## src/rtl/bit_serializer_pkg.sv

```systemverilog
// ---------------------------------------------------------------------------
// bit_serializer_pkg
// Shared types and constants for the bit_serializer block.
//   ser_state_t   : FSM state encoding (IDLE, SHIFT, PARITY)
//   DEFAULT_WIDTH : default parallel word width
//   cnt_width()   : width of the per-word bit counter
// PARITY is only reachable when BIT_SERIALIZER_PARITY_EN is defined.
// ---------------------------------------------------------------------------
package bit_serializer_pkg;

  localparam int DEFAULT_WIDTH = 8;

  typedef enum logic [1:0] {
    IDLE   = 2'd0,
    SHIFT  = 2'd1,
    PARITY = 2'd2
  } ser_state_t;

  // The counter only ever holds values 0..width-1, so $clog2 is enough.
  function automatic int cnt_width(input int width);
    return $clog2(width);
  endfunction

endpackage

```

## src/rtl/bit_serializer_if.sv

```systemverilog
// ---------------------------------------------------------------------------
// bit_serializer_if
// Parallel-in handshake plus serial-out bundle for bit_serializer.
//   data_in   : parallel word (WIDTH bits)
//   in_valid  : data_in is valid
//   in_ready  : serializer can accept a word this cycle
//   ser_bit   : serial data bit (feeds the detector din)
//   ser_valid : ser_bit carries a data or parity bit
//   busy      : serializer is not idle
// modport master : upstream word source / observer
// modport slave  : the serializer itself
// ---------------------------------------------------------------------------
interface bit_serializer_if
  import bit_serializer_pkg::*;
#(
  parameter int WIDTH = DEFAULT_WIDTH
);

  logic [WIDTH-1:0] data_in;
  logic             in_valid;
  logic             in_ready;
  logic             ser_bit;
  logic             ser_valid;
  logic             busy;

  modport master (
    output data_in, in_valid,
    input  in_ready, ser_bit, ser_valid, busy
  );

  modport slave (
    input  data_in, in_valid,
    output in_ready, ser_bit, ser_valid, busy
  );

endinterface

```

## src/rtl/bit_serializer_parity_calc.sv

```systemverilog
// ---------------------------------------------------------------------------
// ser_parity_calc
// Combinational even-parity generator: o_parity is the XOR of every bit of
// i_word, so the word plus parity always holds an even number of ones.
//   i_word   : word being accepted
//   o_parity : even-parity bit for i_word
// Only instantiated by bit_serializer when BIT_SERIALIZER_PARITY_EN is set.
// ---------------------------------------------------------------------------
module ser_parity_calc
  import bit_serializer_pkg::*;
#(
  parameter int WIDTH = DEFAULT_WIDTH
) (
  input  logic [WIDTH-1:0] i_word,
  output logic             o_parity
);

  assign o_parity = ^i_word;

endmodule

```

## src/rtl/bit_serializer.sv

```systemverilog
// ---------------------------------------------------------------------------
// bit_serializer
// Parallel-to-serial front end for the serial sequence detector. Words are
// accepted over a valid/ready handshake and shifted out one bit per clock on
// ser_bit. Consecutive words stream with no idle gap.
//   clk   : rising-edge clock
//   rst_n : asynchronous, active-low reset
//   bus   : bit_serializer_if.slave (data_in, in_valid, in_ready,
//           ser_bit, ser_valid, busy)
// Parameters: WIDTH (word width, >= 2), MSB_FIRST (1: bit WIDTH-1 first).
// Optional feature macro: BIT_SERIALIZER_PARITY_EN appends one even-parity
// bit to every word (frame length WIDTH+1).
// ---------------------------------------------------------------------------
module bit_serializer
  import bit_serializer_pkg::*;
#(
  parameter int WIDTH     = DEFAULT_WIDTH,
  parameter bit MSB_FIRST = 1'b1
) (
  input logic             clk,
  input logic             rst_n,
  bit_serializer_if.slave bus
);

  localparam int CW = cnt_width(WIDTH);

  ser_state_t       r_state, w_nextState;
  logic [WIDTH-1:0] r_shift, w_nextShift;
  logic [CW-1:0]    r_cnt, w_nextCnt;
  logic             r_serBit, w_nextSerBit;
  logic             r_serValid, w_nextSerValid;
  logic             w_inReady;
  logic             w_accept;
  logic             w_lastBit;

  // Bit that is presented first from a given shift-register value.
  function automatic logic headBit(input logic [WIDTH-1:0] word);
    return MSB_FIRST ? word[WIDTH-1] : word[0];
  endfunction

  assign w_lastBit = (r_state == SHIFT) && (r_cnt == '0);
  assign w_accept  = bus.in_valid && w_inReady;

`ifdef BIT_SERIALIZER_PARITY_EN
  logic w_parity;
  logic r_parity;

  ser_parity_calc #(.WIDTH(WIDTH)) u_parityCalc (
    .i_word   (bus.data_in),
    .o_parity (w_parity)
  );

  // Parity is captured with the word so it is stable during the PARITY
  // cycle even if upstream already presents the next word.
  always_ff @(posedge clk or negedge rst_n) begin
    if (!rst_n) begin
      r_parity <= 1'b0;
    end else if (w_accept) begin
      r_parity <= w_parity;
    end
  end

  // The last cycle of a frame is the parity cycle.
  assign w_inReady = (r_state == IDLE) || (r_state == PARITY);
`else
  // The last cycle of a frame is the final data bit.
  assign w_inReady = (r_state == IDLE) || w_lastBit;
`endif

  // Next-state logic. ser_bit/ser_valid are computed from the next state so
  // they can be registered and line up with the state they describe.
  always_comb begin
    w_nextState    = r_state;
    w_nextShift    = r_shift;
    w_nextCnt      = r_cnt;
    w_nextSerBit   = 1'b0;
    w_nextSerValid = 1'b0;

    case (r_state)
      IDLE: begin
        if (w_accept) begin
          w_nextState = SHIFT;
          w_nextShift = bus.data_in;
          w_nextCnt   = CW'(WIDTH - 1);
        end
      end
      SHIFT: begin
        if (!w_lastBit) begin
          w_nextShift = MSB_FIRST ? {r_shift[WIDTH-2:0], 1'b0}
                                  : {1'b0, r_shift[WIDTH-1:1]};
          w_nextCnt   = r_cnt - CW'(1);
        end else begin
`ifdef BIT_SERIALIZER_PARITY_EN
          w_nextState = PARITY;
`else
          if (w_accept) begin
            w_nextShift = bus.data_in;
            w_nextCnt   = CW'(WIDTH - 1);
          end else begin
            w_nextState = IDLE;
            w_nextShift = '0;
            w_nextCnt   = '0;
          end
`endif
        end
      end
`ifdef BIT_SERIALIZER_PARITY_EN
      PARITY: begin
        if (w_accept) begin
          w_nextState = SHIFT;
          w_nextShift = bus.data_in;
          w_nextCnt   = CW'(WIDTH - 1);
        end else begin
          w_nextState = IDLE;
          w_nextShift = '0;
          w_nextCnt   = '0;
        end
      end
`endif
      default: begin
        w_nextState = IDLE;
        w_nextShift = '0;
        w_nextCnt   = '0;
      end
    endcase

    case (w_nextState)
      SHIFT: begin
        w_nextSerValid = 1'b1;
        w_nextSerBit   = headBit(w_nextShift);
      end
`ifdef BIT_SERIALIZER_PARITY_EN
      PARITY: begin
        w_nextSerValid = 1'b1;
        w_nextSerBit   = r_parity;
      end
`endif
      default: begin
        w_nextSerValid = 1'b0;
        w_nextSerBit   = 1'b0;
      end
    endcase
  end

  // State and datapath registers; reset drops the line to quiet at once.
  always_ff @(posedge clk or negedge rst_n) begin
    if (!rst_n) begin
      r_state    <= IDLE;
      r_shift    <= '0;
      r_cnt      <= '0;
      r_serBit   <= 1'b0;
      r_serValid <= 1'b0;
    end else begin
      r_state    <= w_nextState;
      r_shift    <= w_nextShift;
      r_cnt      <= w_nextCnt;
      r_serBit   <= w_nextSerBit;
      r_serValid <= w_nextSerValid;
    end
  end

  assign bus.in_ready  = w_inReady;
  assign bus.ser_bit   = r_serBit;
  assign bus.ser_valid = r_serValid;
  assign bus.busy      = (r_state != IDLE);

endmodule
```

## src/flat_wrapper.sv

```systemverilog
// flat-port wrapper written by rule: the top's interface ports become plain ports
module bit_serializer_flat import bit_serializer_pkg::*;
#(
  parameter int WIDTH     = DEFAULT_WIDTH,
  parameter bit MSB_FIRST = 1'b1
)
  (clk, rst_n, bus_data_in, bus_in_valid, bus_in_ready, bus_ser_bit, bus_ser_valid, bus_busy);
  bit_serializer_if #(.WIDTH(WIDTH)) bus_i ();
  input logic clk;
  input logic rst_n;
  input wire logic [$bits(bus_i.data_in)-1:0] bus_data_in;
  input wire logic [$bits(bus_i.in_valid)-1:0] bus_in_valid;
  output wire logic [$bits(bus_i.in_ready)-1:0] bus_in_ready;
  output wire logic [$bits(bus_i.ser_bit)-1:0] bus_ser_bit;
  output wire logic [$bits(bus_i.ser_valid)-1:0] bus_ser_valid;
  output wire logic [$bits(bus_i.busy)-1:0] bus_busy;
  assign bus_i.data_in = bus_data_in;
  assign bus_i.in_valid = bus_in_valid;
  assign bus_in_ready = bus_i.in_ready;
  assign bus_ser_bit = bus_i.ser_bit;
  assign bus_ser_valid = bus_i.ser_valid;
  assign bus_busy = bus_i.busy;
  bit_serializer #(.WIDTH(WIDTH), .MSB_FIRST(MSB_FIRST)) u_core (.clk(clk), .rst_n(rst_n), .bus(bus_i));
endmodule
```

## config.mk

```make
export PLATFORM = asap7
export DESIGN_NAME = bit_serializer_flat
export DESIGN_NICKNAME = d
export VERILOG_FILES = /design/src/rtl/bit_serializer_pkg.sv /design/src/rtl/bit_serializer_if.sv /design/src/rtl/bit_serializer_parity_calc.sv /design/src/rtl/bit_serializer.sv /design/src/flat_wrapper.sv
export SDC_FILE = /design/constraint.sdc
export NUM_CORES = 1
export LEC_CHECK = 0
export BUFFER_PORTS_ARGS = -buffer_cell BUFx2_ASAP7_75t_R
export CAP_MARGIN = 20
export CORE_ASPECT_RATIO = 0.6
export CORE_MARGIN = 2
export CORE_UTILIZATION = 27
export CORNER = BC
export DETAILED_ROUTE_END_ITERATION = 8
export PLACE_DENSITY_LB_ADDON = 0.1
export SYNTH_ARGS = -nofsm -noshare
export SYNTH_HDL_FRONTEND = slang
export SYNTH_SLANG_ARGS = --single-unit
```

## constraint.sdc

```tcl
# times in ps, capacitances in fF
create_clock -name clk -period 210 [get_ports clk]
set_clock_uncertainty 15 [all_clocks]
set_input_delay 42 -clock clk [delete_from_list [all_inputs] [get_ports clk]]
set_output_delay 42 -clock clk [all_outputs]
set_load 3 [all_outputs]
```

## Word level (Yosys, flattened, before mapping)

Cells that the tools add are included.

- Add/sub/neg operators: 1
- $mul: 0
- Div/mod/pow operators: 0
- $lt $le $gt $ge: 0
- Equal/unequal tests: 3
- Shifts and indexed selects: 0
- Muxes and demuxes: 14
- Bitwise logic cells: 0
- Reduce and logical (&&, ||, !) cells: 6

Operators by type and width:

| kind | count |
|---|---|
| $mux W8 | 3 |
| $pmux W8 S2 | 1 |
| $mux W3 | 3 |
| $mux W2 | 3 |
| $pmux W3 S2 | 1 |
| $eq A2 B1 Y1 const B | 2 |
| $pmux W2 S2 | 1 |
| $logic_not A3 Y1 | 1 |
| $sub A3 B1 Y3 const B | 1 |
| $logic_and A1 B1 Y1 | 2 |
| $logic_not A2 Y1 | 1 |
| $mux W1 | 2 |
| $ne A2 B1 Y1 const B | 1 |
| $reduce_bool A2 Y1 | 1 |
| $logic_or A1 B1 Y1 | 1 |

- Bits in registers: 15
- Bits in latches: 0
- Bits in writable memories: 0
- ROM bits: 0
- Word-level logic and storage cells: 30
- Memories kept: 0

## Depth between registers and ports, before layout

Gate-level depths: netlist of the first run.

- Depth after elaboration: 9
- Gate-level depth with buffers: 4
- Gate-level depth less buffers: 3

## Worst setup path before layout of the first run

OpenSTA, ideal clock, no wires.

- Path type: register -> output
- Start: register u_core.r_state[0] (netlist name)
- End: output port bus_ser_valid
- Arrival: 102.5 ps
- Required time: 153.0 ps
- Slack: 50.5 ps
- Stages on the path, launching flop included: 4
- Path through: DFFASRHQNx1 > BUFx6f > INVx1 > BUFx2

RTL lines:

| what | RTL line | text |
|---|---|---|
| end, declared | flat_wrapper.sv:15 | `output wire logic [$bits(bus_i.ser_valid)-1:0] bus_ser_valid;` |

## Worst setup path after layout of the first run

- Start: register u_core.r_state[0]
- End: output port bus_in_ready

- Cells in the longest elaborated chain, start to end: 3
- Elaborated cells on any way between the ends: 4
- Those cells by class: eq/ne: 1; reduce/logical: 3

RTL lines:

| what | RTL line | text |
|---|---|---|
| start, declared | bit_serializer.sv:27 | `ser_state_t r_state, w_nextState;` |
| start signal, assigned | bit_serializer.sv:154 | `r_state <= w_nextState;` |
| $eq A2 B1 Y1 | bit_serializer.sv:41 | `assign w_lastBit = (r_state == SHIFT) && (r_cnt == '0);` |
| $logic_and A1 B1 Y1 | bit_serializer.sv:41 |  |
| $logic_or A1 B1 Y1 (*) | bit_serializer.sv:67 | `assign w_inReady = (r_state == IDLE) \|\| w_lastBit;` |
| end, declared | flat_wrapper.sv:13 | `output wire logic [$bits(bus_i.in_ready)-1:0] bus_in_ready;` |

Every way passes the cells marked *; elsewhere a longest branch is shown, timed or not.

==> flow_metrics.py, run 1 <==
metrics = {
    "placed_design": {
        "dpl_worst_slack_ps": 42.6,
        "dpl.hpwl_um": 133,
        "gp_congestion": 0.484,
        "portBuffers": 14,
    },
    "synth": {
        "synthCells": 55,
        "synth_cell_types": 24,
        "synth_area_um2": 8.92,
        "synth_seq_area_share_pct": 51.0,
        "syn_avg_cell_area_um2": 0.162,
        "ys_seq_elements": 12,
        "yosys_warnings": 1,
    },
    "power": {
        "vdd_drop_max_mv": 4.04,
        "leakagePower_nw": 4.55,
        "power.density_mw_per_mm2": 37700,
    },
    "sta": {
        "relSlewSlack_pct": 84.6,
        "rsz0062_at_grt": "no",
        "fin_ws_ps": 9.75,
        "setup_viol": 0,
        "hold_violations": 0,
        "slew_violations": 0,
        "max_freq_mhz": 4990,
        "period_needed_ps": 200,
        "period_share_pct": 95.4,
        "worstMarginPinSlew_ps": 49.4,
        "tns_ps": 0,
    },
    "clock_network": {
        "cts-root-buf": "BUFx2",
        "htree_levels": 1,
        "post_cts_resized": 0,
        "tritoncts": "built",
        "clk_pin_slew_ps": 15,
        "cts_buffers": 3,
        "clock_latency_ps": 29,
        "cts_sinks": 12,
        "clock_path_buffers": 2,
    },
    "cells_and_area": {
        "antenna_cells": 0,
        "final_common_cell": "BUFx2",
        "multi_input_area_um2": 3.28,
        "final-seq-area_um2": 4.55,
        "layout.nets": 93,
        "syn_to_final_growth_pct": 24.5,
        "n_fill_cell": 145,
        "drive_above_1_share_pct": 40.0,
        "final_cell_mix": "BUFx2, DFFASRHQNx1, TIEHIx1",
    },
    "grt": {
        "grt_max_degree": 13,
        "grt_use_total_pct": 2.26,
        "grt_pass1_vias": 539,
        "overflow": 0,
        "grt_first_pass_wirelength_um": 265,
    },
    "worst_setup_path": {
        "worst-setup-path-type": "reg -> out",
        "cp_num_buf_inv": 1,
        "cp.depth": 2,
        "r2r-end": "u_core.r_shift[2]$_DFFE_PN0P_",
        "startpoint_type": "flop",
        "cp_max_fo": 7,
        "path_cells": "AO31x2, BUFx2",
        "crit_family": "flip-flops",
        "slowest_stage": "DFFASRHQNx1",
        "cp_data_required_time_ps": 153,
        "arrival_ps": 143,
        "cp-end-kind": "output port",
        "crit_path_end": "bus_in_ready",
        "crit_path_start": "u_core.r_state[0]$_DFF_PN0_",
        "r2r-start": "u_core.r_cnt[0]$_DFFE_PN0P_",
        "critPathMaxStageDelay_ps": 57,
        "r2r_setup_slack_ps": 48,
        "worstRegToRegCells": 3,
    },
    "drt": {
        "route.detailed.drc": 0,
        "first_pass_iters": 3,
        "vias_per_cell": 5.47,
        "vias": 602,
        "postRouteWirelength_um": 165,
        "first_iter_violations": 17,
        "ant_nets": 0,
        "wl_per_cell_um": 1.50,
    },
    "outcome": {
        "status": "complete, no violations",
    },
    "floorplan": {
        "placement_rows": 15,
        "die_area_um2": 96.5,
        "pin_count": 15,
        "die_h_um": 8.45,
        "die_w_um": 11.4,
        "coreArea_um2": 29.7,
        "start_util_pct": 30.0,
    },
    "run": {
        "cap_viol_max_count": 0,
    },
    "worst_hold_path": {
        "hp-class": "in -> async",
    },
}
-- cell type report --
cell class                 count  area share (%)
multi-input combinational     26            29.5
clock buffer                   3            1.97
timing repair buffer          15            9.84
inverter                      12            5.12
tie                           12            4.72
sequential                    12            40.9
tap                           30            7.87
-- logic make-up after synthesis --
kind of cell           after synthesis  synth area share [%]
flip-flops                          12                  51.0
XOR/XNOR                             2                  3.59
AO/OA/AOI/OAI                       17                  26.1
other                                1                 0.490
buffers and inverters               16                  11.8
AND/OR/NAND/NOR                      7                  7.03
-- state kept, by name (all words and copies together), names as in the netlist --
| name | count |
|---|---|
| u_core.r_shift | 7 |
| u_core.r_cnt | 3 |
| u_core.bus.ser_bit | 1 |
| u_core.r_state | 1 |
-- worst min-delay path by stage --
stage | end | slack (ps)
4_1_cts | u_core.bus.ser_bit$_DFF_PN0_ | 9
3_3_place_gp | u_core.r_cnt[2]$_DFFE_PN0P_ | 31
6_report | u_core.r_cnt[2]$_DFFE_PN0P_ | 9
2_1_floorplan | u_core.bus.ser_bit$_DFF_PN0_ | 10
5_1_grt | u_core.bus.ser_bit$_DFF_PN0_ | 8
3_5_place_dp | u_core.r_cnt[2]$_DFFE_PN0P_ | 31
-- cells in the mapped netlist --
master	n	area share [%]
BUFx4f	1	1.3
OAI21x1	1	1.3
AOI22x1	1	1.6
AO31x2	1	2.6
OA21x2	1	1.1
OA211x2	1	1.3
XNOR2x2	1	1.8
TIEHIx1	1	0.49
NAND2x1	2	2.0
BUFx6f	2	3.3
DFFASRHQNx1	12	51
AND2x2	2	2.0
AO32x1	1	1.3
NOR2x1	2	2.0
XOR2x2	1	1.8
INVx1	11	5.4
BUFx2	1	0.82
AO222x2	5	9.8
AO221x1	1	1.6
AND4x1	1	1.1
AO21x1	3	2.9
INVx4	1	0.98
AOI21x1	1	1.3
AO21x2	1	1.1
-- worst reg2reg max path: stages (launching register included) --
cell	delay (ps)
DFFASRHQNx1	61
AND4x1	25
AO21x2	25
AO222x2	32
-- per-stage QoR --
stage / total power (W) / std cells / instance area (µm²) / utilization, % / hold WS [ps]
after floorplan: 0.000366 / 66 / 9.40 / - / 10.1
after global placement: 0.000378 / 106 / 10.8 / 36.4 / 31.4
after detailed placement: 0.000377 / 106 / 10.8 / 36.4 / 31.4
after CTS: 0.000422 / 110 / 11.1 / 37.4 / 8.98
after global routing: 0.000437 / 110 / 11.1 / 37.4 / 8.08
final: 0.000419 / 110 / 11.1 / 37.4 / 8.97
-- power by group --
part	switching, W	internal [W]	leakage [nW]
combinational	0.0000978	0.000107	3.07
clock	0.0000259	0.0000193	0.130
sequential	0.0000381	0.000131	1.34
-- routing by layer --
| metal | GRT usage [%] | vias up | wire [µm] |
|---|---|---|---|
| M5 | 1.25 | 0 | 14 |
| M7 | 0 | - | 0 |
| M2 | 4.86 | 321 | 68 |
| M4 | 1.78 | 14 | 19 |
| M6 | 0 | 0 | 0 |
| M1 | - | 227 | - |
| M3 | 3.35 | 40 | 63 |
-- timing repair --
action | CTS | global route
setup endpoints to repair | 0 | 0
hold buffers | 1 | 0
setup buffers | 0 | 0
hold endpoints to repair | 12 | 0
Note: power is estimated with default switching activity, not from simulation.
==> inputs of run 2 (changes only) <==
--- a/config.mk
+++ b/config.mk
@@ -5,6 +5,7 @@
 export SDC_FILE = /design/constraint.sdc
 export NUM_CORES = 1
 export LEC_CHECK = 0
+export ABC_AREA = 1
 export BUFFER_PORTS_ARGS = -buffer_cell BUFx2_ASAP7_75t_R
 export CAP_MARGIN = 20
 export CORE_ASPECT_RATIO = 0.6
@@ -13,6 +14,7 @@
 export CORNER = BC
 export DETAILED_ROUTE_END_ITERATION = 8
 export PLACE_DENSITY_LB_ADDON = 0.1
+export SLEW_MARGIN = 10
 export SYNTH_ARGS = -nofsm -noshare
 export SYNTH_HDL_FRONTEND = slang
 export SYNTH_SLANG_ARGS = --single-unit
==> constraint.sdc (replaced) <==
# times in ps, capacitances in fF
create_clock -name clk -period 170 [get_ports clk]
set_clock_uncertainty 15 [all_clocks]
set_input_delay 34 -clock clk [delete_from_list [all_inputs] [get_ports clk]]
set_output_delay 34 -clock clk [all_outputs]
set_load 3 [all_outputs]
==> run 2 against run 1 <==
Effect of this change:
- the flow now finishes with violations (negative setup slack)
- non-clock buffer count increased by 17
- sequential share of layout area down 9.1 points
- flip-flop and latch count rose by 1
- first-iteration DRC count down 29%
- critical endpoint is now bus_busy
- register-to-register slack worse by 44 ps
- setup slack got worse by 12 ps
- clock power increased by 57%
- worst hold slack got worse by 8.6 ps
- power is 77% higher
- combinational power rose by 120%
==> flow_metrics.py, run 2 <==
metrics = {
    "drt": {
        "vias_per_cell": 5.12,
        "route.detailed.drc": 0,
        "vias": 809,
        "dr_wl_m3_um": 104,
        "wl_per_cell_um": 1.44,
        "route.m4.wl_um": 18,
        "first_pass_iters": 3,
        "wl_m2_um": 88,
        "first_iter_violations": 12,
        "ant_nets": 0,
        "postRouteWirelength_um": 228,
    },
    "synth": {
        "synthCells": 78,
        "synth_top_cells_by_count": "AOI21x1, INVx1, DFFASRHQNx1, NAND3x1, AND3x1",
        "ys_seq_elements": 13,
        "synth_top_area_share_pct": 43.1,
        "synth_cell_types": 19,
        "synthTopCellsByArea": "DFFASRHQNx1, AOI21x1, NAND3x1",
        "synth_ff_type": "DFFASRHQNx1",
        "syn_avg_cell_area_um2": 0.147,
        "async_reset_ff_share_pct": 100,
        "synth_top_cell_by_area": "DFFASRHQNx1",
        "synth.most_common_cell": "AOI21x1",
        "synth_seq_area_share_pct": 43.1,
        "yosys_warnings": 1,
        "synth_area_um2": 11.4,
    },
    "grt": {
        "grt_use_total_pct": 2.77,
        "grt_max_degree": 14,
        "overflow": 0,
        "grt_first_pass_wirelength_um": 378,
        "grt_pass1_vias": 814,
    },
    "worst_setup_path": {
        "cp-end-kind": "output port",
        "worst-setup-path-type": "reg -> out",
        "r2r-start": "u_core.r_cnt[2]$_DFFE_PN0P_",
        "worstRegToRegCells": 7,
        "arrival_ps": 123,
        "startpoint_type": "flop",
        "crit_path_start": "u_core.r_state[0]$_DFF_PN0_",
        "cp_max_fo": 4,
        "cp_data_required_time_ps": 121,
    },
    "placed_design": {
        "portBuffers": 14,
        "dpl-instance-area_um2": 14.3,
        "dpl.hpwl_um": 178,
        "gp_congestion": 0.508,
    },
    "sta": {
        "fin_ws_ps": -2.28,
        "relSlewSlack_pct": 81.3,
        "worstMarginPinSlew_ps": 59.9,
        "rsz0062_at_grt": "yes",
        "period_share_pct": 101,
        "slew_violations": 0,
        "setup_viol": 3,
        "tns_ps": -6.22,
        "period_needed_ps": 172,
        "hold_violations": 0,
        "max_freq_mhz": 5800,
    },
    "floorplan": {
        "die_area_um2": 112,
        "pin_count": 15,
        "coreArea_um2": 40.4,
        "die_h_um": 9.04,
        "placement_rows": 18,
        "start_util_pct": 28.3,
        "die_w_um": 12.4,
    },
    "cells_and_area": {
        "final_common_cell": "BUFx3",
        "drive_above_1_share_pct": 33.6,
        "final_area_um2": 15.5,
        "n_fill_cell": 217,
        "reg_top3": "u_core.r_shift x8, u_core.r_cnt x3",
        "final_cell_mix": "BUFx3, AOI21x1, BUFx2",
        "syn_to_final_growth_pct": 35.4,
        "layout.nets": 134,
        "antenna_cells": 0,
        "top_register": "u_core.r_shift",
        "largest_reg_flops": 8,
    },
    "clock_network": {
        "clk_pin_slew_ps": 19,
        "clock_path_buffers": 2,
        "cts_buffers": 3,
        "clock_latency_ps": 31,
        "cts_sinks": 13,
        "htree_levels": 1,
        "cts-root-buf": "BUFx2",
        "tritoncts": "built",
    },
    "power": {
        "vdd_drop_max_mv": 8.44,
        "power.density_mw_per_mm2": 47800,
        "leakagePower_nw": 7.78,
    },
    "outcome": {
        "violations": "negative setup slack",
        "status": "finished with violations",
    },
    "worst_hold_path": {
        "hp-class": "in -> async",
    },
    "run": {
        "cap_viol_max_count": 0,
    },
}
[run 2: changes by cell type after synthesis, sizes merged, moves of 3 or more]
cell and delta:
AO222 -5, NAND2 +3, AND3 +7, INV +3, NAND3 +8, AO21 -4, AOI21 +16
[run 2: critical path, cell delays in order (launching register included)]
cell	delay (ps)
DFFASRHQNx1	53
INVx4	11
BUFx6f	14
BUFx3	14
[run 2: what timing repair did]
item | CTS | global route
resized for setup | 3 | 0
hold buffers | 2 | 0
pin swaps | 0 | 0
setup endpoints to repair | 3 | 3
setup buffers | 7 | 0
hold endpoints to repair | 14 | 0
[run 2: cell families (layout without fill, tap and decap cells)]
kind of cell / count (synthesis) / in the layout / synth area share [%]
AOI/OAI and AO/OA: 19 / 19 / 19.6
buffers and inverters: 19 / 51 / 10.3
DFF: 13 / 13 / 43.1
and+or+nand+nor: 26 / 26 / 26.6
other: 1 / 13 / 0.382
[run 2: layout make-up]
cell class / instances / area (µm²) / area share [%]
Tap cell: 36 / 1.05 / 6.77
Sequential cell: 13 / 4.93 / 31.8
Multi-Input combinational cell: 45 / 5.29 / 34.1
Tie cell: 13 / 0.569 / 3.67
Clock buffer: 4 / 0.292 / 1.88
Timing Repair Buffer: 32 / 2.67 / 17.2
Inverter: 15 / 0.700 / 4.52
[run 2: worst paths after layout]
kind	endpoint	slack, ps
setup / recovery	bus_busy	-2
hold / removal	u_core.bus.ser_bit$_DFF_PN0_	0.4
setup reg to reg	u_core.r_cnt[0]$_DFFE_PN0P_	5
hold reg to reg	u_core.r_shift[0]$_DFFE_PN0P_	25
max in group asynchronous	u_core.r_shift[2]$_DFFE_PN0P_	129
min in group clk	u_core.r_shift[5]$_DFFE_PN0P_	5
[run 2: power by group]
group          internal, W  leakage [nW]  switching (W)  total [W]
clock            0.0000313         0.174      0.0000395  0.0000708
sequential        0.000182          1.47      0.0000297   0.000212
combinational     0.000209          6.14       0.000249   0.000458
[run 2: per-stage QoR]
| stage | hold WS [ps] | util (%) | total power [W] | cells | worst slack (ps) |
|---|---|---|---|---|---|
| after floorplan | 2.10 | - | 0.000536 | 90 | 3.10 |
| after global placement | 23.9 | 35.5 | 0.000617 | 145 | 13.6 |
| after detailed placement | 23.9 | 35.5 | 0.000617 | 145 | 12.0 |
| after CTS | 0.503 | 38.3 | 0.000747 | 158 | -1.78 |
| after global routing | 0.537 | 38.3 | 0.000772 | 158 | -6.80 |
| final | 0.409 | 38.3 | 0.000741 | 158 | -2.28 |
[run 2: routing by layer]
layer,global-route usage [%],vias up,share of wire [%]
M1,-,325,-
M2,5.64,435,39
M3,5.04,35,46
M4,1.55,14,7.9
M5,1.45,0,7.0
M6,0,0,0
M7,0,-,0
